Note: the PDK is modified. The flow below ran on ASAP7 with modified .lib files, in which the cells' delays, pin capacitances and power were randomly rescaled. The results are therefore not those of the original ASAP7. The other PDK files (.lef, .gds, wire RC) are unchanged.

File: src/rtl/match_ctrl.sv
// N-player match controller: menu, rounds, continue hold, final result.
// Optional MATCH_PAUSE_EN adds a PAUSED state and a paused_o output.
module match_ctrl #(
    parameter int NUM_PLAYERS = 2,
    parameter int SCORE_BITS  = 6,
    parameter int WIN_SCORE   = 3,
    parameter int MENU_ITEMS  = 3,
    parameter int HOLD_FRAMES = 2,
    localparam int SEL_W = (MENU_ITEMS > 1) ? $clog2(MENU_ITEMS) : 1,
    localparam int WIN_W = (NUM_PLAYERS > 1) ? $clog2(NUM_PLAYERS) : 1
) (
    input  logic                              clk_i,
    input  logic                              reset_ni,
    input  logic                              frame_tick_i,
    input  logic                              start_i,
    input  logic                              sel_up_i,
    input  logic                              sel_down_i,
    input  logic [NUM_PLAYERS-1:0]            score_evt_i,
    output logic [NUM_PLAYERS*SCORE_BITS-1:0] score_o,
    output logic [SEL_W-1:0]                  menu_sel_o,
    output logic                              is_menu_o,
    output logic                              is_playing_o,
    output logic                              is_continue_o,
    output logic                              is_final_o,
    output logic [WIN_W-1:0]                  winner_o,
    output logic                              draw_o,
    output logic                              round_reset_o
`ifdef MATCH_PAUSE_EN
    ,
    output logic                              paused_o
`endif
);

    localparam int TW     = SCORE_BITS + 2;
    localparam int HOLD_W = (HOLD_FRAMES > 0) ? $clog2(HOLD_FRAMES + 1) : 1;
    localparam logic [SEL_W-1:0]  SEL_MAX  = SEL_W'(MENU_ITEMS - 1);
    localparam logic [HOLD_W-1:0] HOLD_MAX = HOLD_W'(HOLD_FRAMES);

    // Targets above the saturated score could never be reached.
    if (MENU_ITEMS * WIN_SCORE > 2 ** SCORE_BITS - 1) begin : g_bad_target
        $error("match_ctrl: win target exceeds score saturation");
    end

    typedef enum logic [2:0] {
        S_MENU, S_PLAY, S_CONT, S_FINAL, S_PAUSE
    } state_t;

    state_t                  state, next;
    logic                    start_q, up_q, down_q;
    logic [NUM_PLAYERS-1:0]  evt_q, evt_e;
    logic                    start_e, up_e, down_e, hit;
    logic [SCORE_BITS-1:0]   score [NUM_PLAYERS];
    logic [SEL_W-1:0]        sel;
    logic [TW-1:0]           target, target_sel;
    logic [HOLD_W-1:0]       hold;
    logic                    hold_done, reached, resume, tie;
    logic [SCORE_BITS-1:0]   best;
    logic [WIN_W-1:0]        best_idx;

    assign start_e    = start_i & ~start_q;
    assign up_e       = sel_up_i & ~up_q;
    assign down_e     = sel_down_i & ~down_q;
    assign evt_e      = score_evt_i & ~evt_q;
    assign hit        = |evt_e;
    assign hold_done  = (hold == HOLD_MAX);
    assign target_sel = (TW'(sel) + TW'(1)) * TW'(WIN_SCORE);

    always_comb begin
        reached = 1'b0;
        for (int k = 0; k < NUM_PLAYERS; k++)
            if ({2'b00, score[k]} >= target) reached = 1'b1;
    end

    // Lowest index wins ties; tie flags any other player on the max.
    always_comb begin
        best     = score[0];
        best_idx = '0;
        tie      = 1'b0;
        for (int k = 1; k < NUM_PLAYERS; k++)
            if (score[k] > best) begin
                best     = score[k];
                best_idx = WIN_W'(k);
            end
        for (int k = 0; k < NUM_PLAYERS; k++)
            if (score[k] == best && WIN_W'(k) != best_idx) tie = 1'b1;
    end

    always_ff @(posedge clk_i) begin
        if (!reset_ni) state <= S_MENU;
        else           state <= next;
    end

    always_comb begin
        next = state;
        unique case (state)
            S_MENU:  if (start_e) next = S_PLAY;
            S_PLAY: begin
                if (hit) next = S_CONT;
`ifdef MATCH_PAUSE_EN
                else if (start_e) next = S_PAUSE;
`endif
            end
            S_CONT:  if (start_e && hold_done)
                         next = reached ? S_FINAL : S_PLAY;
            S_FINAL: if (start_e) next = S_MENU;
            S_PAUSE: if (start_e) next = S_PLAY;
            default: next = S_MENU;
        endcase
    end

    always_comb begin
        is_menu_o     = (state == S_MENU);
        is_playing_o  = (state == S_PLAY);
        is_continue_o = (state == S_CONT);
        is_final_o    = (state == S_FINAL);
        round_reset_o = is_menu_o | is_final_o | resume;
`ifdef MATCH_PAUSE_EN
        paused_o      = (state == S_PAUSE);
`endif
    end

    always_ff @(posedge clk_i) begin
        if (!reset_ni) begin
            start_q  <= 1'b0;
            up_q     <= 1'b0;
            down_q   <= 1'b0;
            evt_q    <= '0;
            sel      <= '0;
            target   <= '0;
            hold     <= '0;
            resume   <= 1'b0;
            winner_o <= '0;
            draw_o   <= 1'b0;
            for (int k = 0; k < NUM_PLAYERS; k++) score[k] <= '0;
        end else begin
            start_q <= start_i;
            up_q    <= sel_up_i;
            down_q  <= sel_down_i;
            evt_q   <= score_evt_i;
            resume  <= (state == S_CONT) && (next == S_PLAY);
            if (state == S_MENU) begin
                if (up_e && !down_e && sel != SEL_MAX)
                    sel <= sel + 1'b1;
                else if (down_e && !up_e && sel != '0)
                    sel <= sel - 1'b1;
                if (start_e) begin
                    target <= target_sel;
                    for (int k = 0; k < NUM_PLAYERS; k++) score[k] <= '0;
                end
            end
            if (state == S_PLAY && hit) begin
                hold <= '0;
                for (int k = 0; k < NUM_PLAYERS; k++)
                    if (evt_e[k] && score[k] != '1)
                        score[k] <= score[k] + 1'b1;
            end
            if (state == S_CONT && frame_tick_i && !hold_done)
                hold <= hold + 1'b1;
            if (state == S_CONT && next == S_FINAL) begin
                winner_o <= best_idx;
                draw_o   <= tie;
            end
            if (state == S_FINAL && start_e)
                draw_o <= 1'b0;
        end
    end

    for (genvar k = 0; k < NUM_PLAYERS; k++) begin : g_score
        assign score_o[k*SCORE_BITS +: SCORE_BITS] = score[k];
    end

    assign menu_sel_o = sel;

endmodule

File: config.mk
export PLATFORM = asap7
export DESIGN_NAME = match_ctrl
export DESIGN_NICKNAME = d
export VERILOG_FILES = /design/src/rtl/match_ctrl.sv
export SDC_FILE = /design/constraint.sdc
export NUM_CORES = 1
export LEC_CHECK = 0
export BUFFER_PORTS_ARGS = -buffer_cell BUFx2_ASAP7_75t_R
export CORE_MARGIN = 1
export CORE_UTILIZATION = 52
export CORNER = WC
export DETAILED_ROUTE_END_ITERATION = 8
export HOLD_SLACK_MARGIN = 15.0
export PLACE_DENSITY = 0.9
export SLEW_MARGIN = 0
export SYNTH_ARGS = -nofsm -noshare
export SYNTH_HDL_FRONTEND = slang
export SYNTH_SLANG_ARGS = --single-unit
export WC_NLDM_LIB_FILES = /design/modified/asap7sc7p5t_AO_RVT_SS_nldm_211120.lib /design/modified/asap7sc7p5t_INVBUF_RVT_SS_nldm_220122.lib /design/modified/asap7sc7p5t_OA_RVT_SS_nldm_211120.lib /design/modified/asap7sc7p5t_SIMPLE_RVT_SS_nldm_211120.lib /design/modified/asap7sc7p5t_SEQ_RVT_SS_nldm_220123.lib
File: constraint.sdc
# times in ps, capacitances in fF
create_clock -name clk_i -period 420 [get_ports clk_i]
set_clock_uncertainty 10 [all_clocks]
set_input_delay 42 -clock clk_i [delete_from_list [all_inputs] [get_ports clk_i]]
set_output_delay 42 -clock clk_i [all_outputs]
set_load 1 [all_outputs]
File: asap7_excerpts/config.mk
# Some lines of asap7/config.mk
# The design's config.mk overrides what is set with ?=.
export DONT_USE_CELLS          = *x1p*_ASAP7* *xp*_ASAP7*
export DONT_USE_CELLS          += SDF* ICG*
export IO_PLACER_H             ?= M4
export IO_PLACER_V             ?= M5
export PLACE_DENSITY ?= 0.60
export MIN_ROUTING_LAYER       ?= M2
export MIN_CLK_ROUTING_LAYER   ?= M4
export MAX_ROUTING_LAYER       ?= M7
File: asap7_excerpts/tech.lef
# Some lines of asap7/lef/asap7_tech_1x_201209.lef
LAYER M2
  TYPE ROUTING ;
  DIRECTION HORIZONTAL ;
  WIDTH 0.018 ;
  PITCH 0.045 0.036 ;
END M2
LAYER M3
  TYPE ROUTING ;
  DIRECTION VERTICAL ;
  PITCH 0.036 ;
  WIDTH 0.018 ;
END M3
LAYER M4
  TYPE ROUTING ;
  DIRECTION HORIZONTAL ;
  PITCH 0.048 ;
  WIDTH 0.024 ;
END M4
LAYER M5
  TYPE ROUTING ;
  DIRECTION VERTICAL ;
  PITCH 0.048 ;
  WIDTH 0.024 ;
END M5
LAYER M6
  TYPE ROUTING ;
  DIRECTION HORIZONTAL ;
  PITCH 0.064 ;
  WIDTH 0.032 ;
END M6
LAYER M7
  TYPE ROUTING ;
  DIRECTION VERTICAL ;
  PITCH 0.064 ;
  WIDTH 0.032 ;
  TYPE ROUTING ;
  DIRECTION VERTICAL ;
END M7
# Some lines of asap7/lef/asap7sc7p5t_28_R_1x_220121a.lef
SITE asap7sc7p5t
  CLASS CORE ;
  SIZE 0.054 BY 0.270 ;
END asap7sc7p5t
File: asap7_excerpts/setRC.tcl
# Some lines of asap7/setRC.tcl
# kohm/um and fF/um, for estimates until the routed wires are extracted.
set_layer_rc -layer M2 -resistance 4.62311E-02 -capacitance 1.84542E-01
set_layer_rc -layer M3 -resistance 3.63251E-02 -capacitance 1.53955E-01
set_layer_rc -layer M4 -resistance 2.03083E-02 -capacitance 1.89434E-01
set_layer_rc -layer M5 -resistance 1.93005E-02 -capacitance 1.71593E-01
set_layer_rc -layer M6 -resistance 1.18619E-02 -capacitance 1.76146E-01
set_layer_rc -layer M7 -resistance 1.25311E-02 -capacitance 1.47030E-01
set_wire_rc -signal -resistance 3.23151E-02 -capacitance 1.73323E-01
set_wire_rc -clock -resistance 5.13971E-02 -capacitance 1.44549E-01
File: asap7_excerpts/modified/cells.lib
/* modified .lib: these are not the original PDK's values */
/* Excerpt of the modified library that the flow read. It holds, for a selection of cell families,
   the type with the most total area after synthesis (run 1). It also covers part of the worst setup
   path after layout (run 1). Some of that path's arcs have their delay table, with only the index
   points near the path's slews and loads. Of an arc's conditions, only those that set its delay on
   the path are kept. The other tables are samples, cut to their first index points. Units and
   nominal conditions, the same in each file, are given once. Everything else is left out. */
/* /design/modified/asap7sc7p5t_AO_RVT_SS_nldm_211120.lib (modified) */
library (asap7sc7p5t_AO_RVT_SS_nldm_211120) {
  delay_model : table_lookup;
  capacitive_load_unit (1,ff);
  leakage_power_unit : "1pW";
  time_unit : "1ps";
  voltage_unit : "1V";
  nom_voltage : 0.63;
  lu_table_template (delay_template_7x7_x1) {
    variable_1 : input_net_transition;
    variable_2 : total_output_net_capacitance;
  }
  cell (AO21x1_ASAP7_75t_R) {
    area : 0.08748;
    leakage_power () {
      value : 1643.44;
    }
    pin (Y) {
      direction : output;
      function : "(A1 * A2) + (B)";
      max_capacitance : 46.08;
      timing () {
        related_pin : "A1";
        timing_sense : positive_unate;
        timing_type : combinational;
        cell_rise (delay_template_7x7_x1) {
          index_1 ("20, 40, 80");
          index_2 ("0.72, 1.44");
          values ( \
            "36.9598, 43.7573", \
            "42.6634, 49.546", \
            "51.1292, 58.102" \
          );
        }
      }
    }
    pin (A1) {
      direction : input;
      capacitance : 0.632842;
    }
    pin (A2) {
      direction : input;
      capacitance : 0.64975;
    }
    pin (B) {
      direction : input;
      capacitance : 0.650843;
    }
  }
}
/* /design/modified/asap7sc7p5t_INVBUF_RVT_SS_nldm_220122.lib (modified) */
library (asap7sc7p5t_INVBUF_RVT_SS_nldm_211120) {
  lu_table_template (delay_template_7x7_x1) {
    variable_1 : input_net_transition;
    variable_2 : total_output_net_capacitance;
  }
  cell (BUFx2_ASAP7_75t_R) {
    area : 0.0729;
    leakage_power () {
      value : 1904.76;
    }
    pin (Y) {
      direction : output;
      function : "A";
      max_capacitance : 92.16;
      timing () {
        related_pin : "A";
        timing_sense : positive_unate;
        timing_type : combinational;
        cell_rise (delay_template_7x7_x1) {
          index_1 ("5, 10, 20");
          index_2 ("1.44, 2.88, 5.76");
          values ( \
            "22.2105, 27.0314, 35.8225", \
            "23.9368, 28.7793, 37.48", \
            "27.2063, 32.0051, 40.8043" \
          );
        }
      }
    }
    pin (A) {
      direction : input;
      capacitance : 0.45585;
    }
  }
  cell (INVx1_ASAP7_75t_R) {
    area : 0.04374;
    leakage_power () {
      value : 530.369;
    }
    pin (Y) {
      direction : output;
      function : "!A";
      max_capacitance : 46.08;
      timing () {
        related_pin : "A";
        timing_sense : negative_unate;
        timing_type : combinational;
        cell_rise (delay_template_7x7_x1) {
          index_1 ("5, 10, 20");
          index_2 ("0.72, 1.44");
          values ( \
            "7.94882, 11.6986", \
            "9.3644, 13.1401", \
            "12.168, 16.023" \
          );
        }
      }
    }
    pin (A) {
      direction : input;
      capacitance : 0.61928;
    }
  }
}
/* /design/modified/asap7sc7p5t_OA_RVT_SS_nldm_211120.lib (modified) */
library (asap7sc7p5t_OA_RVT_SS_nldm_211120) {
  lu_table_template (delay_template_7x7_x1) {
    variable_1 : input_net_transition;
    variable_2 : total_output_net_capacitance;
  }
  cell (OA21x2_ASAP7_75t_R) {
    area : 0.10206;
    leakage_power () {
      value : 2196.2;
    }
    pin (Y) {
      direction : output;
      function : "(A1 * B) + (A2 * B)";
      max_capacitance : 92.16;
      timing () {
        related_pin : "A1";
        timing_sense : positive_unate;
        timing_type : combinational;
        cell_rise (delay_template_7x7_x1) {
          index_1 ("5, 10");
          index_2 ("1.44, 2.88, 5.76");
          values ( \
            "22.9499, 27.3596, 35.0562", \
            "24.1136, 28.5293, 36.2284" \
          );
        }
      }
    }
    pin (A1) {
      direction : input;
      capacitance : 0.528395;
    }
    pin (A2) {
      direction : input;
      capacitance : 0.559212;
    }
    pin (B) {
      direction : input;
      capacitance : 0.547556;
    }
  }
}
/* /design/modified/asap7sc7p5t_SIMPLE_RVT_SS_nldm_211120.lib (modified) */
library (asap7sc7p5t_SIMPLE_RVT_SS_nldm_211120) {
  lu_table_template (delay_template_7x7_x1) {
    variable_1 : input_net_transition;
    variable_2 : total_output_net_capacitance;
  }
  power_lut_template (power_template_7x7_x1) {
    variable_1 : input_transition_time;
    variable_2 : total_output_net_capacitance;
  }
  cell (AND2x2_ASAP7_75t_R) {
    area : 0.08748;
    leakage_power () {
      value : 1987.44;
    }
    pin (Y) {
      direction : output;
      function : "(A * B)";
      max_capacitance : 92.16;
      timing () {
        related_pin : "B";
        timing_sense : positive_unate;
        timing_type : combinational;
        cell_rise (delay_template_7x7_x1) {
          index_1 ("20, 40, 80");
          index_2 ("1.44, 2.88");
          values ( \
            "24.6468, 28.8967", \
            "29.3659, 33.5984", \
            "36.2764, 40.6339" \
          );
        }
      }
      internal_power () {
        related_pin : "B";
        rise_power (power_template_7x7_x1) {
          index_1 ("5, 10");
          index_2 ("1.44, 2.88, 5.76");
          values ( \
            "0.170783, 0.178225, 0.184833", \
            "0.168694, 0.175643, 0.182432" \
          );
        }
      }
    }
    pin (A) {
      direction : input;
      capacitance : 0.496721;
    }
    pin (B) {
      direction : input;
      capacitance : 0.544331;
    }
  }
  cell (MAJx2_ASAP7_75t_R) {
    area : 0.13122;
    leakage_power () {
      value : 3417.13;
    }
    pin (Y) {
      direction : output;
      function : "(A * B) + (A * C) + (B * C)";
      max_capacitance : 92.16;
      timing () {
        related_pin : "A";
        timing_sense : positive_unate;
        timing_type : combinational;
        cell_rise (delay_template_7x7_x1) {
          index_1 ("5, 10, 20");
          index_2 ("1.44, 2.88, 5.76");
          values ( \
            "22.8312, 27.0716, 34.4148", \
            "23.9295, 28.1581, 35.5103", \
            "26.2314, 30.4507, 37.7889" \
          );
        }
      }
    }
    pin (A) {
      direction : input;
      capacitance : 0.528086;
    }
    pin (B) {
      direction : input;
      capacitance : 0.993918;
    }
    pin (C) {
      direction : input;
      capacitance : 0.83849;
    }
  }
  cell (NAND2x1_ASAP7_75t_R) {
    area : 0.08748;
    leakage_power () {
      value : 1060.7;
    }
    pin (Y) {
      direction : output;
      function : "(!A) + (!B)";
      max_capacitance : 46.08;
      timing () {
        related_pin : "A";
        timing_sense : negative_unate;
        timing_type : combinational;
        cell_rise (delay_template_7x7_x1) {
          index_1 ("20, 40");
          index_2 ("1.44, 2.88, 5.76");
          values ( \
            "23.3623, 32.1147, 49.4153", \
            "30.2649, 39.1692, 56.1281" \
          );
        }
      }
      internal_power () {
        related_pin : "B";
        rise_power (power_template_7x7_x1) {
          index_1 ("5, 10");
          index_2 ("0.72, 1.44, 2.88");
          values ( \
            "0.191994, 0.197999, 0.202368", \
            "0.184109, 0.191628, 0.196836" \
          );
        }
      }
    }
    pin (A) {
      direction : input;
      capacitance : 0.998891;
    }
    pin (B) {
      direction : input;
      capacitance : 0.9984;
    }
  }
  cell (NOR2x1_ASAP7_75t_R) {
    area : 0.08748;
    leakage_power () {
      value : 1054.97;
    }
    pin (Y) {
      direction : output;
      function : "(!A * !B)";
      max_capacitance : 46.08;
      timing () {
        related_pin : "A";
        timing_sense : negative_unate;
        timing_type : combinational;
        cell_rise (delay_template_7x7_x1) {
          index_1 ("5, 10");
          index_2 ("0.72, 1.44, 2.88");
          values ( \
            "17.9887, 23.9873, 35.8536", \
            "20.0941, 26.1372, 38.0523" \
          );
        }
      }
    }
    pin (A) {
      direction : input;
      capacitance : 0.930803;
    }
    pin (B) {
      direction : input;
      capacitance : 0.946097;
    }
  }
  cell (OR3x1_ASAP7_75t_R) {
    area : 0.08748;
    leakage_power () {
      value : 1297.88;
    }
    pin (Y) {
      direction : output;
      function : "(A) + (B) + (C)";
      max_capacitance : 46.08;
      timing () {
        related_pin : "C";
        timing_sense : positive_unate;
        timing_type : combinational;
        cell_fall (delay_template_7x7_x1) {
          index_1 ("20, 40, 80");
          index_2 ("0.72, 1.44");
          values ( \
            "42.1237, 47.1478", \
            "45.465, 50.4831", \
            "50.8341, 56.0484" \
          );
        }
      }
    }
    pin (A) {
      direction : input;
      capacitance : 0.494261;
    }
    pin (B) {
      direction : input;
      capacitance : 0.459813;
    }
    pin (C) {
      direction : input;
      capacitance : 0.460282;
    }
  }
  cell (XNOR2x1_ASAP7_75t_R) {
    area : 0.17496;
    pin (Y) {
      direction : output;
      function : "(A * B) + (!A * !B)";
      max_capacitance : 46.08;
      timing () {
        related_pin : "B";
        timing_sense : positive_unate;
        timing_type : combinational;
        when : "A";
        cell_rise (delay_template_7x7_x1) {
          index_1 ("10, 20, 40, 80");
          index_2 ("0.72, 1.44");
          values ( \
            "38.5105, 42.7951", \
            "41.8458, 46.1282", \
            "48.2013, 52.437", \
            "58.3472, 62.7978" \
          );
        }
      }
    }
    pin (A) {
      direction : input;
      capacitance : 1.22593;
    }
    pin (B) {
      direction : input;
      capacitance : 1.23369;
    }
  }
  cell (XNOR2x2_ASAP7_75t_R) {
    area : 0.16038;
    leakage_power () {
      value : 4624.74;
    }
    pin (Y) {
      direction : output;
      function : "(A * B) + (!A * !B)";
      max_capacitance : 92.16;
    }
    pin (A) {
      direction : input;
      capacitance : 0.793928;
    }
    pin (B) {
      direction : input;
      capacitance : 0.755736;
    }
  }
}
/* /design/modified/asap7sc7p5t_SEQ_RVT_SS_nldm_220123.lib (modified) */
library (asap7sc7p5t_SEQ_RVT_SS_nldm_220123) {
  lu_table_template (delay_template_7x7) {
    variable_1 : input_net_transition;
    variable_2 : total_output_net_capacitance;
  }
  power_lut_template (passive_power_template_7x1) {
    variable_1 : input_transition_time;
  }
  cell (DFFHQNx1_ASAP7_75t_R) {
    area : 0.2916;
    leakage_power () {
      value : 4376.05;
    }
    pin (QN) {
      direction : output;
      function : "IQN";
      max_capacitance : 46.08;
      timing () {
        related_pin : "CLK";
        timing_sense : non_unate;
        timing_type : rising_edge;
        cell_fall (delay_template_7x7) {
          index_1 ("10, 20, 40");
          index_2 ("5.76, 11.52");
          values ( \
            "87.8448, 112.488", \
            "90.7023, 115.302", \
            "96.1011, 120.745" \
          );
        }
      }
    }
    pin (CLK) {
      direction : input;
      capacitance : 0.352844;
      internal_power () {
        when : "(!D * !QN)";
        fall_power (passive_power_template_7x1) {
          index_1 ("5, 10, 20");
          values ( \
            "0.320424, 0.318931, 0.316022" \
          );
        }
      }
    }
    pin (D) {
      direction : input;
      capacitance : 0.414534;
    }
    ff (IQN,IQNN) {
      clocked_on : "CLK";
      next_state : "!D";
    }
  }
}
The following results are with the modified .lib, not the original.
# Cells and area after synthesis (run 1), for the excerpt's cell types

Instances and area:

| library cell     | count | area (µm²) |
|---|---|---|
| DFFHQNx1         | 31    | 9.040 |
| AND2x2           | 17    | 1.487 |
| NAND2x1          | 17    | 1.487 |
| OA21x2           | 14    | 1.429 |
| AO21x1           | 15    | 1.312 |
| XNOR2x2          | 8     | 1.283 |
| INVx1            | 26    | 1.137 |
| BUFx2            | 11    | 0.802 |
| OR3x1            | 8     | 0.700 |
| MAJx2            | 3     | 0.394 |
| NOR2x1           | 3     | 0.262 |
| XNOR2x1          | 1     | 0.175 |
| other types (23) | 64    | 7.582 |
| all cells        | 218   | 27.090 |

# Cell delays on the worst setup path of the routed design (run 1)

Loads are pin plus wire capacitance. Wire resistance can move a delay away from a plain table lookup.

Kind: register -> register
Clock arrival at the launching flip-flop: 62.3 ps

Arcs:

| library cell | timing arc | edges        | wire delay to the input (ps) | input slew (ps) | fanout | load capacitance (fF) | arc delay (ps) |
|---|---|---|---|---|---|---|---|
| DFFHQNx1     | CLK to QN  | rise to fall | 0.0                          | 34.5            | 4      | 6.80                  | 98.8 |
| OR4x1        | D to Y     | fall to fall | 0.3                          | 74.4            | 2      | 1.27                  | 65.9 |
| OR3x1        | C to Y     | fall to fall | 0.1                          | 26.2            | 1      | 1.05                  | 45.4 |
| NAND2x1      | A to Y     | fall to rise | 0.1                          | 20.4            | 7      | 4.92                  | 44.3 |
| AO21x1       | A1 to Y    | rise to rise | 0.6                          | 76.9            | 1      | 1.26                  | 55.7 |
| XNOR2x1      | B to Y     | rise to rise | 0.1                          | 34.7            | 1      | 0.60                  | 45.8 |
| AND2x2       | B to Y     | rise to rise | 0.0                          | 34.8            | 1      | 0.46                  | 25.3 |

Arrival time: 444.7 ps
Data required time: 458.6 ps
Path slack: 14.0 ps

The following results are with the modified .lib, not the original.
==> summary.txt, run 1 <==
Status
  – Status: finished clean

Clocking
  – H-tree depth: 2
  – Sink Count: 31
  – Clock Path Buffers: 2
  – Total CTS buffers: 5
  – Root Buffer: BUFx2
  – CTS tree: built
  – Clk slew on worst S/H paths: 38 ps
  – Worst skew pair latency: 65 ps

Worst setup path
  – Critical Path RT: 459 ps
  – Crit-path max cell delay: 99 ps
  – Crit start category: register
  – Crit path capture type: register
  – Worst Path Buf+Inv: 0
  – Worst path slowest cell: DFFHQNx1
  – Cell-by-cell trace of the critical path: OR4x1 > OR3x1 > NAND2x1 > AO21x1 > XNOR2x1 > AND2x2
  – Worst path arrival time: roughly 440 ps
  – Critical path's top delay family: simple AND/OR/NAND/NOR gates
  – Crit path max fanout: 7
  – Kind of critical path: register to register

Power
  – Comb pwr share: 27.1%
  – Net Sw Frac: 29.3%
  – Psw: roughly 0.039 mW
  – Clk pwr share: 32.8%
  – Pwr Density: 4190 nW/um2
  – Worst vdd ir: 1.24 mV
  – Internal power: around 0.094 mW
  – Sequential share of power: 40.0%
  – Leakage dissipation: 467 nW

STA
  – Min cycle time layout: 406 ps
  – Peak Freq: about 2.5 GHz
  – Final-report setup violation count: 0
  – WHS: 19.6 ps
  – Pins Over Slew Limit: 0
  – Slew HR: a little under three quarters
  – Final WS setup: about 14 ps
  – Endpoints failing hold: 0
  – Setup Total Neg Slack: 0 ps
  – Final cycle utilization of the critical path: 96.7%
  – Least-Margin Pin Slew: 91.3 ps
  – RSZ-0062 raised after global routing: no

Cells and area
  – Cell area after layout: 31.8 um2
  – Ant diodes: 0
  – Fill cells: 230
  – Area grow syn2layout: 17.3%
  – Nets: 270
  – Share of cells above drive strength 1: a little under half
  – Finished Layout Cells: between 300 and 400

Logic synthesis
  – Adder-cell share of the synthesized area: 1.45%
  – Synth Register Bits: 31
  – Post-synthesis simple-gate area fraction: 24.9%
  – Syn. warnings: 1
  – Syn_area_per_cell: 0.124 um2
  – Number of distinct library cells after synthesis: 35
  – Mapped Cells: 218
  – Async SR Flop Fraction: 0%
  – Mapped Area: between 20 and 30 um2
  – Post-synth top flop: DFFHQNx1
  – Sequential area share after synthesis: around a third
  – Ranking of synthesized cells by area: DFFHQNx1, AND2x2, NAND2x1
  – Combinational family with the most area after synthesis: simple AND/OR/NAND/NOR gates
  – Compound-gate portion of the synthesized area: 21.8%
  – Net Count, Synth: approximately 230
  – XOR/XNOR Fraction of Synth Area: 5.38%
  – Largest area contributor in the synthesized netlist: DFFHQNx1
  – Top cell type's share of synthesized area: about a third

Drt
  – Final WL: 474 um
  – DRT antenna net count: 0
  – Routed len/inst: 1.50 um
  – Via density: around 6.4
  – Vias: 2016
  – Post-route DRC: 0
  – Router iterations before antenna repair: 2
  – Number of DRC markers in iteration 0: 29

Placed design
  – Worst slack at placement: 19.6 ps
  – Placed cells: a little under 300
  – Final HPWL DP: 358 um
  – Port bufs: 28
  – Post-placement cell area: approximately 30 um2
  – RePlAce Congestion: 0.482

Global routing
  – Remaining Overflow, GRT: 0
  – First-pass GRT wire length: slightly below 800 um
  – Vias in the first global route: ~1900
  – Global-route usage over all layers: 7.13%
  – Largest net degree at the start of global routing: 12

Floorplanning
  – Die area: 85.0 um2
  – Die Ht: 9.22 um
  – Row count: 26
  – Initial Utilization: between 50% and 60%
  – Core box area: 50.4 um2
  – Io pins: 29
  – Die width: 9.22 um

Job
  – Max-cap viol count: 0

Hold path
  – Min-delay worst type: input pin to register
[cell families (layout without fill, tap and decap cells)]
logic type / Yosys count / in the layout
fa+ha+maj: 3 / 3
xor+xnor: 9 / 9
flops: 31 / 31
compound gates: 53 / 53
buf+inv: 50 / 95
simple gates: 72 / 72
[worst paths after layout]
| check | cells after the start | from | slack (ps) | endpoint |
|---|---|---|---|---|
| worst min register to register | 2 | draw_o$_SDFFE_PP0P_ | 76 | draw_o$_SDFFE_PP0P_ |
| worst max register to register | 6 | score[0][9]$_SDFFCE_PN0P_ | 14 | score[0][7]$_SDFFCE_PN0P_ |
| worst min-delay path | 3 | start_i | 20 | start_q$_SDFF_PN0_ |
| worst max-delay path | 6 | score[0][9]$_SDFFCE_PN0P_ | 14 | score[0][7]$_SDFFCE_PN0P_ |
[power by group through the flow]
stage	logic (mW)	registers, mW	clock network, mW
5_1_grt	0.0377	0.0534	0.0460
3_3_place_gp	0.0344	0.0552	0
6_report	0.0362	0.0533	0.0438
4_1_cts	0.0360	0.0533	0.0442
2_1_floorplan	0.0291	0.0550	0
3_5_place_dp	0.0347	0.0552	0
[per-layer routing]
| metal | routed length [um] | vias to the layer above | part of all wire [%] | global-route usage [%] |
|---|---|---|---|---|
| M1 | - | 812 | - | - |
| M2 | 166 | 1047 | 35 | 14.6 |
| M3 | 241 | 130 | 51 | 14.7 |
| M4 | 42 | 27 | 8.9 | 1.62 |
| M5 | 24 | 0 | 5.1 | 3.83 |
| M6 | 0 | 0 | 0 | 0 |
| M7 | 0 | - | 0 | 0 |
[layout make-up]
class | count | area, um2 | area share (%)
Inverter | 31 | 1.60 | 5.05
Clock buffer | 7 | 0.744 | 2.34
Sequential cell | 31 | 9.04 | 28.4
Tap cell | 52 | 1.52 | 4.77
Clock inverter | 1 | 0.0583 | 0.183
Multi-Input combinational cell | 137 | 14.5 | 45.6
Timing Repair Buffer | 56 | 4.32 | 13.6
[flip-flops by register name, indices dropped and copies added (netlist names)]
| name | count |
|---|---|
| down_q | 1 |
| draw_o | 1 |
| evt_q | 2 |
| hold | 2 |
| menu_sel_o | 2 |
| resume | 1 |
| score | 12 |
| start_q | 1 |
| state | 3 |
| target | 4 |
| up_q | 1 |
| winner_o | 1 |
[worst min-delay path, stage by stage]
cell,delay (ps)
BUFx2,22
BUFx2,28
AND2x2,23
[what timing repair did]
action,CTS,global route
hold buffers,11,1
hold endpoints to repair,10,1
gates resized for setup,0,0
setup buffers,0,0
[cell usage after synthesis (all sizes together) (7+ instances only)]
cell	count
AND2	18
AND3	7
AO21	15
BUF	19
DFFHQN	31
INV	31
NAND2	17
OA21	14
OA211	7
OR3	8
XNOR2	9
[cells in the final DEF (no fill, tap or decap), drive strengths merged, types with 5 or more instances in the layout]
master / synthesis / final
OR3: 8 / 8
OA21: 14 / 14
AO21: 15 / 15
DFFHQN: 31 / 31
AOI21: 5 / 5
XNOR2: 9 / 9
AND2: 18 / 18
OA211: 7 / 7
INV: 31 / 32
BUF: 19 / 63
AND5: 5 / 5
AND3: 7 / 7
NAND2: 17 / 17
OR2: 5 / 5
[per-stage QoR]
| step | power [mW] | util [%] |
|---|---|---|
| floorplan | 0.0841 | - |
| global placement | 0.0896 | 59.7 |
| detailed placement | 0.0900 | 59.7 |
| CTS | 0.133 | 62.9 |
| global route | 0.137 | 63.0 |
| finish | 0.133 | 63.0 |
Note: power is estimated with default switching activity, not from simulation.
==> inputs of run 2 (changes only) <==
--- a/config.mk
+++ b/config.mk
@@ -10,6 +10,7 @@
 export CORE_UTILIZATION = 52
 export CORNER = WC
 export DETAILED_ROUTE_END_ITERATION = 8
+export GPL_TIMING_DRIVEN = 0
 export HOLD_SLACK_MARGIN = 15.0
 export PLACE_DENSITY = 0.9
 export SLEW_MARGIN = 0
The following results are with the modified .lib, not the original.
==> run 2 against run 1 <==
- via count is 1.2% higher
- global-route usage is 0.19 points lower
- combinational power rose by 6.9%
- register-to-register slack worse by 8 ps
- fmax shrank 1.9%
- total power decreased by 1.1%
- first-iteration DRC count up 24%
- flip-flop and latch count unchanged
- critical path type unchanged
- largest power group unchanged
==> summary.txt, run 2 (synthesis results as in run 1) <==
Status
  – Status: finished clean (unchanged)

Worst setup path
  – Worst path arrival time: 468 ps (was 445 ps)
  – Cell-by-cell trace of the critical path: INVx1 > OR3x1 > INVx2 > AND2x4 > NOR2x2 > BUFx4f > AO21x1 > OA21x2 > OA21x2 (was OR4x1 > OR3x1 > NAND2x1 > AO21x1 > XNOR2x1 > AND2x2)
  – Critical Path RT: 474 ps (was 459 ps)
  – Crit start category: register (unchanged)
  – Most frequent CP cell: OA21x2
  – Kind of critical path: register to register (unchanged)
  – Crit-path max cell delay: 79 ps (was 99 ps)
  – Critical path's top delay family: compound AO/OA/AOI/OAI gates (was simple AND/OR/NAND/NOR gates)
  – Crit path capture type: register (unchanged)
  – Worst Path Buf+Inv: 3 (was 0)
  – Crit path max fanout: 10 (was 7)
  – Worst path slowest cell: DFFHQNx1 (unchanged)

Cells and area
  – Max reg flops: 12 (unchanged)
  – Share of cells above drive strength 1: 50.4% (was 47.9%)
  – Area grow syn2layout: 21.5% (was 17.3%)
  – Most common cell after layout, fill and taps aside: BUFx2 (unchanged)
  – Biggest register: score (unchanged)
  – Sequential cell area: 9.04 um2 (unchanged)
  – Nets: 279 (was 270)
  – Finished Layout Cells: 324 (was 315)
  – Fill cells: 238 (was 230)
  – Multi-input combinational cell area: 14.6 um2 (was 14.5 um2)
  – Ant diodes: 0 (unchanged)
  – Commonest cells after routing, fill and taps aside: BUFx2, DFFHQNx1, INVx1 (unchanged)
  – Largest registers: score x12, target x4, state x3 (unchanged)

Floorplanning
  – Die width: 9.22 um (unchanged)
  – Initial Utilization: 53.7% (unchanged)
  – Row count: 26 (unchanged)
  – Die area: 85.0 um2 (unchanged)
  – Core box area: 50.4 um2 (unchanged)
  – Die Ht: 9.22 um (unchanged)
  – Io pins: 29 (unchanged)

Job
  – Max-cap viol count: 0 (unchanged)

Drt
  – DRT antenna net count: 0 (unchanged)
  – Number of DRC markers in iteration 0: 36 (was 29)
  – Routed len/inst: 1.47 um (was 1.50 um)
  – Vias: 2041 (was 2016)
  – Final WL: 475 um (was 474 um)
  – Post-route DRC: 0 (unchanged)
  – Via density: 6.30 (was 6.40)
  – Router iterations before antenna repair: 3 (was 2)

STA
  – Slew HR: 70.5% (was 71.5%)
  – Endpoints failing hold: 0 (unchanged)
  – Min cycle time layout: 414 ps (was 406 ps)
  – Peak Freq: 2.42 GHz (was 2.46 GHz)
  – Final-report setup violation count: 0 (unchanged)
  – WHS: 16.6 ps (was 19.6 ps)
  – Final cycle utilization of the critical path: 98.5% (was 96.7%)
  – Least-Margin Pin Slew: 94.4 ps (was 91.3 ps)
  – Pins Over Slew Limit: 0 (unchanged)

Power
  – Leakage dissipation: 500 nW (was 467 nW)
  – Worst vdd ir: 1.13 mV (was 1.24 mV)
  – Pwr Density: 4000 nW/um2 (was 4190 nW/um2)

Clocking
  – CTS tree: built (unchanged)
  – Sink Count: 31 (unchanged)
  – Clock Path Buffers: 2 (unchanged)
  – Worst skew pair latency: 66 ps (was 65 ps)
  – H-tree depth: 2 (unchanged)
  – Clk slew on worst S/H paths: 36 ps (was 38 ps)
  – Total CTS buffers: 5 (unchanged)
  – Root Buffer: BUFx2 (unchanged)

Placed design
  – Port bufs: 27 (was 28)
  – Placed cells: 297 (was 295)
  – RePlAce Congestion: 0.489 (was 0.482)
  – Final HPWL DP: 344 um (was 358 um)

Global routing
  – Global-route usage over all layers: 6.95% (was 7.13%)
  – First-pass GRT wire length: 764 um (was 790 um)
  – Remaining Overflow, GRT: 0 (unchanged)
  – Largest net degree at the start of global routing: 11 (was 12)
  – Vias in the first global route: 1815 (was 1870)

Hold path
  – Min-delay worst type: input pin to register (unchanged)
[run 2: cell types whose count changed in the layout (fill, tap and decap cells not counted), sizes merged]
cell / before / now
BUF: 63 / 72
[run 2: cell type report]
type / instances / share of cell area (%)
repair buffers: 47 / 11.0
clock buffers: 7 / 1.95
plain buffers: 18 / 5.45
inverters: 31 / 4.87
multi-input cells: 137 / 44.4
flip-flops and latches: 31 / 27.5
well taps: 52 / 4.61
clock inverters: 1 / 0.221
[run 2: stage by stage]
stage	setup slack, ps	setup TNS, ps	instance area, um2	util, %	total power, mW
detailed placement	-5.49	-5.49	30.6	60.6	0.0900
global placement	-4.98	-4.98	30.6	60.6	0.0896
floorplan	10.8	0	27.1	-	0.0841
finish	6.21	0	32.9	65.3	0.132
global route	-2.61	-3.94	32.9	65.3	0.136
CTS	1.43	0	32.1	63.7	0.130
[run 2: where the power goes]
group	internal, mW	switching [mW]	leakage, nW
clock	0.0194	0.0207	10.8
sequential	0.0514	0.00152	113
combinational	0.0206	0.0177	376
[run 2: repair_timing]
item / 4_1_cts / 5_1_grt
hold buffers: 9 / 1
setup endpoints to repair: 2 / 5
gates resized for setup: 0 / 2
pin swaps: 0 / 4
endpoints found under the hold margin: 8 / 1
setup buffers: 2 / 8
[run 2: worst paths after layout]
check,startpoint,endpoint,slack [ps],cells after the start
max,state[1]$_SDFF_PN0_,score[0][10]$_SDFFCE_PN0P_,6,9
min,frame_tick_i,hold[1]$_SDFFE_PN0P_,17,3
max reg2reg,state[1]$_SDFF_PN0_,score[0][10]$_SDFFCE_PN0P_,6,9
min reg2reg,score[0][2]$_SDFFCE_PN0P_,score[0][2]$_SDFFCE_PN0P_,70,2
[run 2: layer usage]
| layer | wire (um) | GRT usage, % | vias up |
|---|---|---|---|
| M7 | 0 | 0 | - |
| M6 | 0 | 0 | 0 |
| M5 | 20 | 3.23 | 0 |
| M4 | 31 | 2.09 | 30 |
| M3 | 246 | 14.2 | 124 |
| M2 | 177 | 14.3 | 1058 |
| M1 | - | - | 829 |
[run 2: worst reg2reg max path, stage delays in order, from the launching register on]
cell      delay, ps
DFFHQNx1         79
INVx1            28
OR3x1            58
INVx2            24
AND2x4           29
NOR2x2           25
BUFx4f           44
AO21x1           56
OA21x2           34
OA21x2           26
==> inputs of run 3 (changes only) <==
--- a/config.mk
+++ b/config.mk
@@ -5,7 +5,7 @@
 export SDC_FILE = /design/constraint.sdc
 export NUM_CORES = 1
 export LEC_CHECK = 0
-export BUFFER_PORTS_ARGS = -buffer_cell BUFx2_ASAP7_75t_R
+export BUFFER_PORTS_ARGS = -buffer_cell BUFx4_ASAP7_75t_R
 export CORE_MARGIN = 1
 export CORE_UTILIZATION = 52
 export CORNER = WC
The following results are with the modified .lib, not the original.
==> run 3 against run 2 <==
- sequential share of layout area decreased by 0.17 points
- register-to-register slack about the same
- fmax decreased by 0.11%
- combinational power rose by 2%
- utilization increased by 0.40 points
- flip-flop and latch count unchanged
- first-iteration DRC count grew 17%
- final cell count decreased by 2.2%
- critical path depth is 2 lower
- wire length is 1.7% lower
- worst hold slack improved by 7.0 ps
- total power grew 3.0%
- critical endpoint is now score[0][4]$_SDFFCE_PN0P_
- largest power group unchanged
==> summary.txt, run 3 (synthesis results as in run 1) <==
Status
  – Status: finished clean (unchanged)

Clocking
  – Clock Path Buffers: 2 (unchanged)
  – Worst skew pair latency: 65 ps (was 66 ps)
  – Total CTS buffers: 5 (unchanged)
  – H-tree depth: 2 (unchanged)
  – CTS tree: built (unchanged)
  – Root Buffer: BUFx2 (unchanged)
  – Clk slew on worst S/H paths: 38 ps (was 36 ps)
  – Sink Count: 31 (unchanged)

Cells and area
  – Nets: 272 (was 279)
  – Share of cells above drive strength 1: 48.7% (was 50.4%)
  – Max reg flops: 12 (unchanged)
  – Area grow syn2layout: 22.3% (was 21.5%)
  – Most common cell after layout, fill and taps aside: DFFHQNx1 (was BUFx2)
  – Biggest register: score (unchanged)
  – Ant diodes: 0 (unchanged)
  – Fin util: 65.7% (was 65.3%)
  – Largest registers: score x12, target x4, state x3 (unchanged)
  – Commonest cells after routing, fill and taps aside: DFFHQNx1, BUFx4, INVx1 (was BUFx2, DFFHQNx1, INVx1)

Worst setup path
  – R2R Setup Slk: 6 ps (about the same)
  – Kind of critical path: register to register (unchanged)
  – Critical Path RT: 458 ps (was 474 ps)
  – Cell-by-cell trace of the critical path: BUFx12f > OR4x1 > OR3x1 > NAND2x1 > AO21x1 > OA21x2 > OA21x2 (was INVx1 > OR3x1 > INVx2 > AND2x4 > NOR2x2 > BUFx4f > AO21x1 > OA21x2 > OA21x2)
  – R2R Path Start: score[0][3]$_SDFFCE_PN0P_ (was state[1]$_SDFF_PN0_)
  – Reg-to-reg endpoint: score[0][4]$_SDFFCE_PN0P_ (was score[0][10]$_SDFFCE_PN0P_)
  – Worst path arrival time: 453 ps (was 468 ps)
  – Crit start category: register (unchanged)
  – Most frequent CP cell: OA21x2 (unchanged)
  – Crit path capture type: register (unchanged)
  – Reg2Reg Depth: 7 (was 9)
  – Crit-path max cell delay: 75 ps (was 79 ps)
  – Crit path max fanout: 8 (was 10)
  – Worst path slowest cell: DFFHQNx1 (unchanged)

Drt
  – Vias: 1983 (was 2041)
  – Post-route DRC: 0 (unchanged)
  – Number of DRC markers in iteration 0: 42 (was 36)
  – Router iterations before antenna repair: 2 (was 3)
  – Final WL: 467 um (was 475 um)
  – DRT antenna net count: 0 (unchanged)
  – Routed len/inst: 1.47 um (about the same)
  – Via density: 6.26 (was 6.30)

STA
  – Final-report setup violation count: 0 (unchanged)
  – Final WS setup: 5.74 ps (was 6.21 ps)
  – Final cycle utilization of the critical path: 98.6% (was 98.5%)
  – Min cycle time layout: 414 ps (about the same)
  – Peak Freq: 2.41 GHz (was 2.42 GHz)
  – Pins Over Slew Limit: 0 (unchanged)
  – Slew HR: 70.0% (was 70.5%)
  – Least-Margin Pin Slew: 95.9 ps (was 94.4 ps)
  – Endpoints failing hold: 0 (unchanged)
  – WHS: 23.6 ps (was 16.6 ps)

Placed design
  – Worst slack at placement: -9.30 ps (was -5.49 ps)
  – RePlAce Congestion: 0.489 (about the same)
  – Port bufs: 27 (unchanged)
  – Final HPWL DP: 353 um (was 344 um)

Global routing
  – Remaining Overflow, GRT: 0 (unchanged)
  – Largest net degree at the start of global routing: 11 (unchanged)
  – Vias in the first global route: 1849 (was 1815)
  – Global-route usage over all layers: 7.06% (was 6.95%)
  – First-pass GRT wire length: 782 um (was 764 um)

Floorplanning
  – Core box area: 50.4 um2 (unchanged)
  – Die area: 85.0 um2 (unchanged)
  – Io pins: 29 (unchanged)
  – Row count: 26 (unchanged)
  – Initial Utilization: 53.7% (unchanged)
  – Die Ht: 9.22 um (unchanged)
  – Die width: 9.22 um (unchanged)

Power
  – Worst vdd ir: 1.21 mV (was 1.13 mV)
  – Tot Pwr: 0.136 mW (was 0.132 mW)
  – Leakage dissipation: 528 nW (was 500 nW)
  – Pwr Density: 4100 nW/um2 (was 4000 nW/um2)

Hold path
  – Min-delay worst type: input pin to register (unchanged)
  – Worst Hold Path EP: evt_q[0]$_SDFF_PN0_ (was hold[1]$_SDFFE_PN0P_)
  – Hold_sp: score_evt_i[0] (was frame_tick_i)
  – WHS Path Cells: 3 (unchanged)

Job
  – Max-cap viol count: 0 (unchanged)
## run 3: changes by cell type in the layout (fill, tap and decap cells not counted)
cell / before / now
BUFx6f: 1 / 0
INVx2: 3 / 4
INVx3: 1 / 0
BUFx8: 0 / 1
BUFx2: 54 / 22
NAND2x1: 15 / 16
BUFx4: 0 / 27
BUFx3: 13 / 11
NAND2x2: 2 / 1
## run 3: layer usage
| layer | global-route usage, % | vias up | wire length (um) | part of all wire [%] |
|---|---|---|---|---|
| M6 | 0 | 0 | 0 | 0 |
| M2 | 14.3 | 1046 | 175 | 37 |
| M1 | - | 816 | - | - |
| M3 | 14.7 | 97 | 239 | 51 |
| M5 | 3.13 | 0 | 20 | 4.3 |
| M4 | 2.19 | 24 | 31 | 6.6 |
| M7 | 0 | - | 0 | 0 |
## run 3: cell type report
class / count / area, um2
fill: 257 / 17.3
sequential: 31 / 9.04
tap: 52 / 1.52
buffer: 18 / 1.79
multi-input combinational: 137 / 14.6
clock inverter: 1 / 0.0583
timing repair buffer: 40 / 3.81
inverter: 31 / 1.60
clock buffer: 7 / 0.744
## run 3: worst max-delay path by stage
stage | slack, ps | end | from | cells after the start
final | 6 | score[0][4]$_SDFFCE_PN0P_ | score[0][3]$_SDFFCE_PN0P_ | 7
after global routing | -7 | score[0][4]$_SDFFCE_PN0P_ | score[0][3]$_SDFFCE_PN0P_ | 7
after CTS | 1 | draw_o$_SDFFE_PP0P_ | score[0][3]$_SDFFCE_PN0P_ | 8
after detailed placement | -9 | draw_o$_SDFFE_PP0P_ | score[0][9]$_SDFFCE_PN0P_ | 8
after global placement | -5 | draw_o$_SDFFE_PP0P_ | score[0][9]$_SDFFCE_PN0P_ | 8
after floorplan | 11 | draw_o$_SDFFE_PP0P_ | score[0][9]$_SDFFCE_PN0P_ | 8
## run 3: power by group
part | switching, mW | leakage (nW) | internal [mW] | total [mW]
sequential | 0.00140 | 113 | 0.0515 | 0.0530
clock | 0.0200 | 12.9 | 0.0233 | 0.0434
combinational | 0.0174 | 402 | 0.0216 | 0.0394
## run 3: worst max-delay path: cells and delay by family (launching register included)
family / cells / cell delay, ps
AND/OR/NAND/NOR: 3 / 158
AO/OA/AOI/OAI: 3 / 120
buffers and inverters: 1 / 33
flip-flops: 1 / 75
## run 3: timing repair
action / 4_1_cts / 5_1_grt
hold endpoints to repair: 8 / 0
pin swaps: 0 / 3
gates resized for setup: 0 / 1
setup buffers: 5 / 2
setup endpoints to repair: 3 / 3
hold buffers: 6 / 0
## run 3: per-stage QoR
step	cell area [um2]	setup TNS, ps	instances
floorplan	27.1	0	218
global placement	31.4	-5.21	297
detailed placement	31.4	-9.30	297
CTS	33.0	0	316
global route	33.1	-7.32	317
finish	33.1	0	317
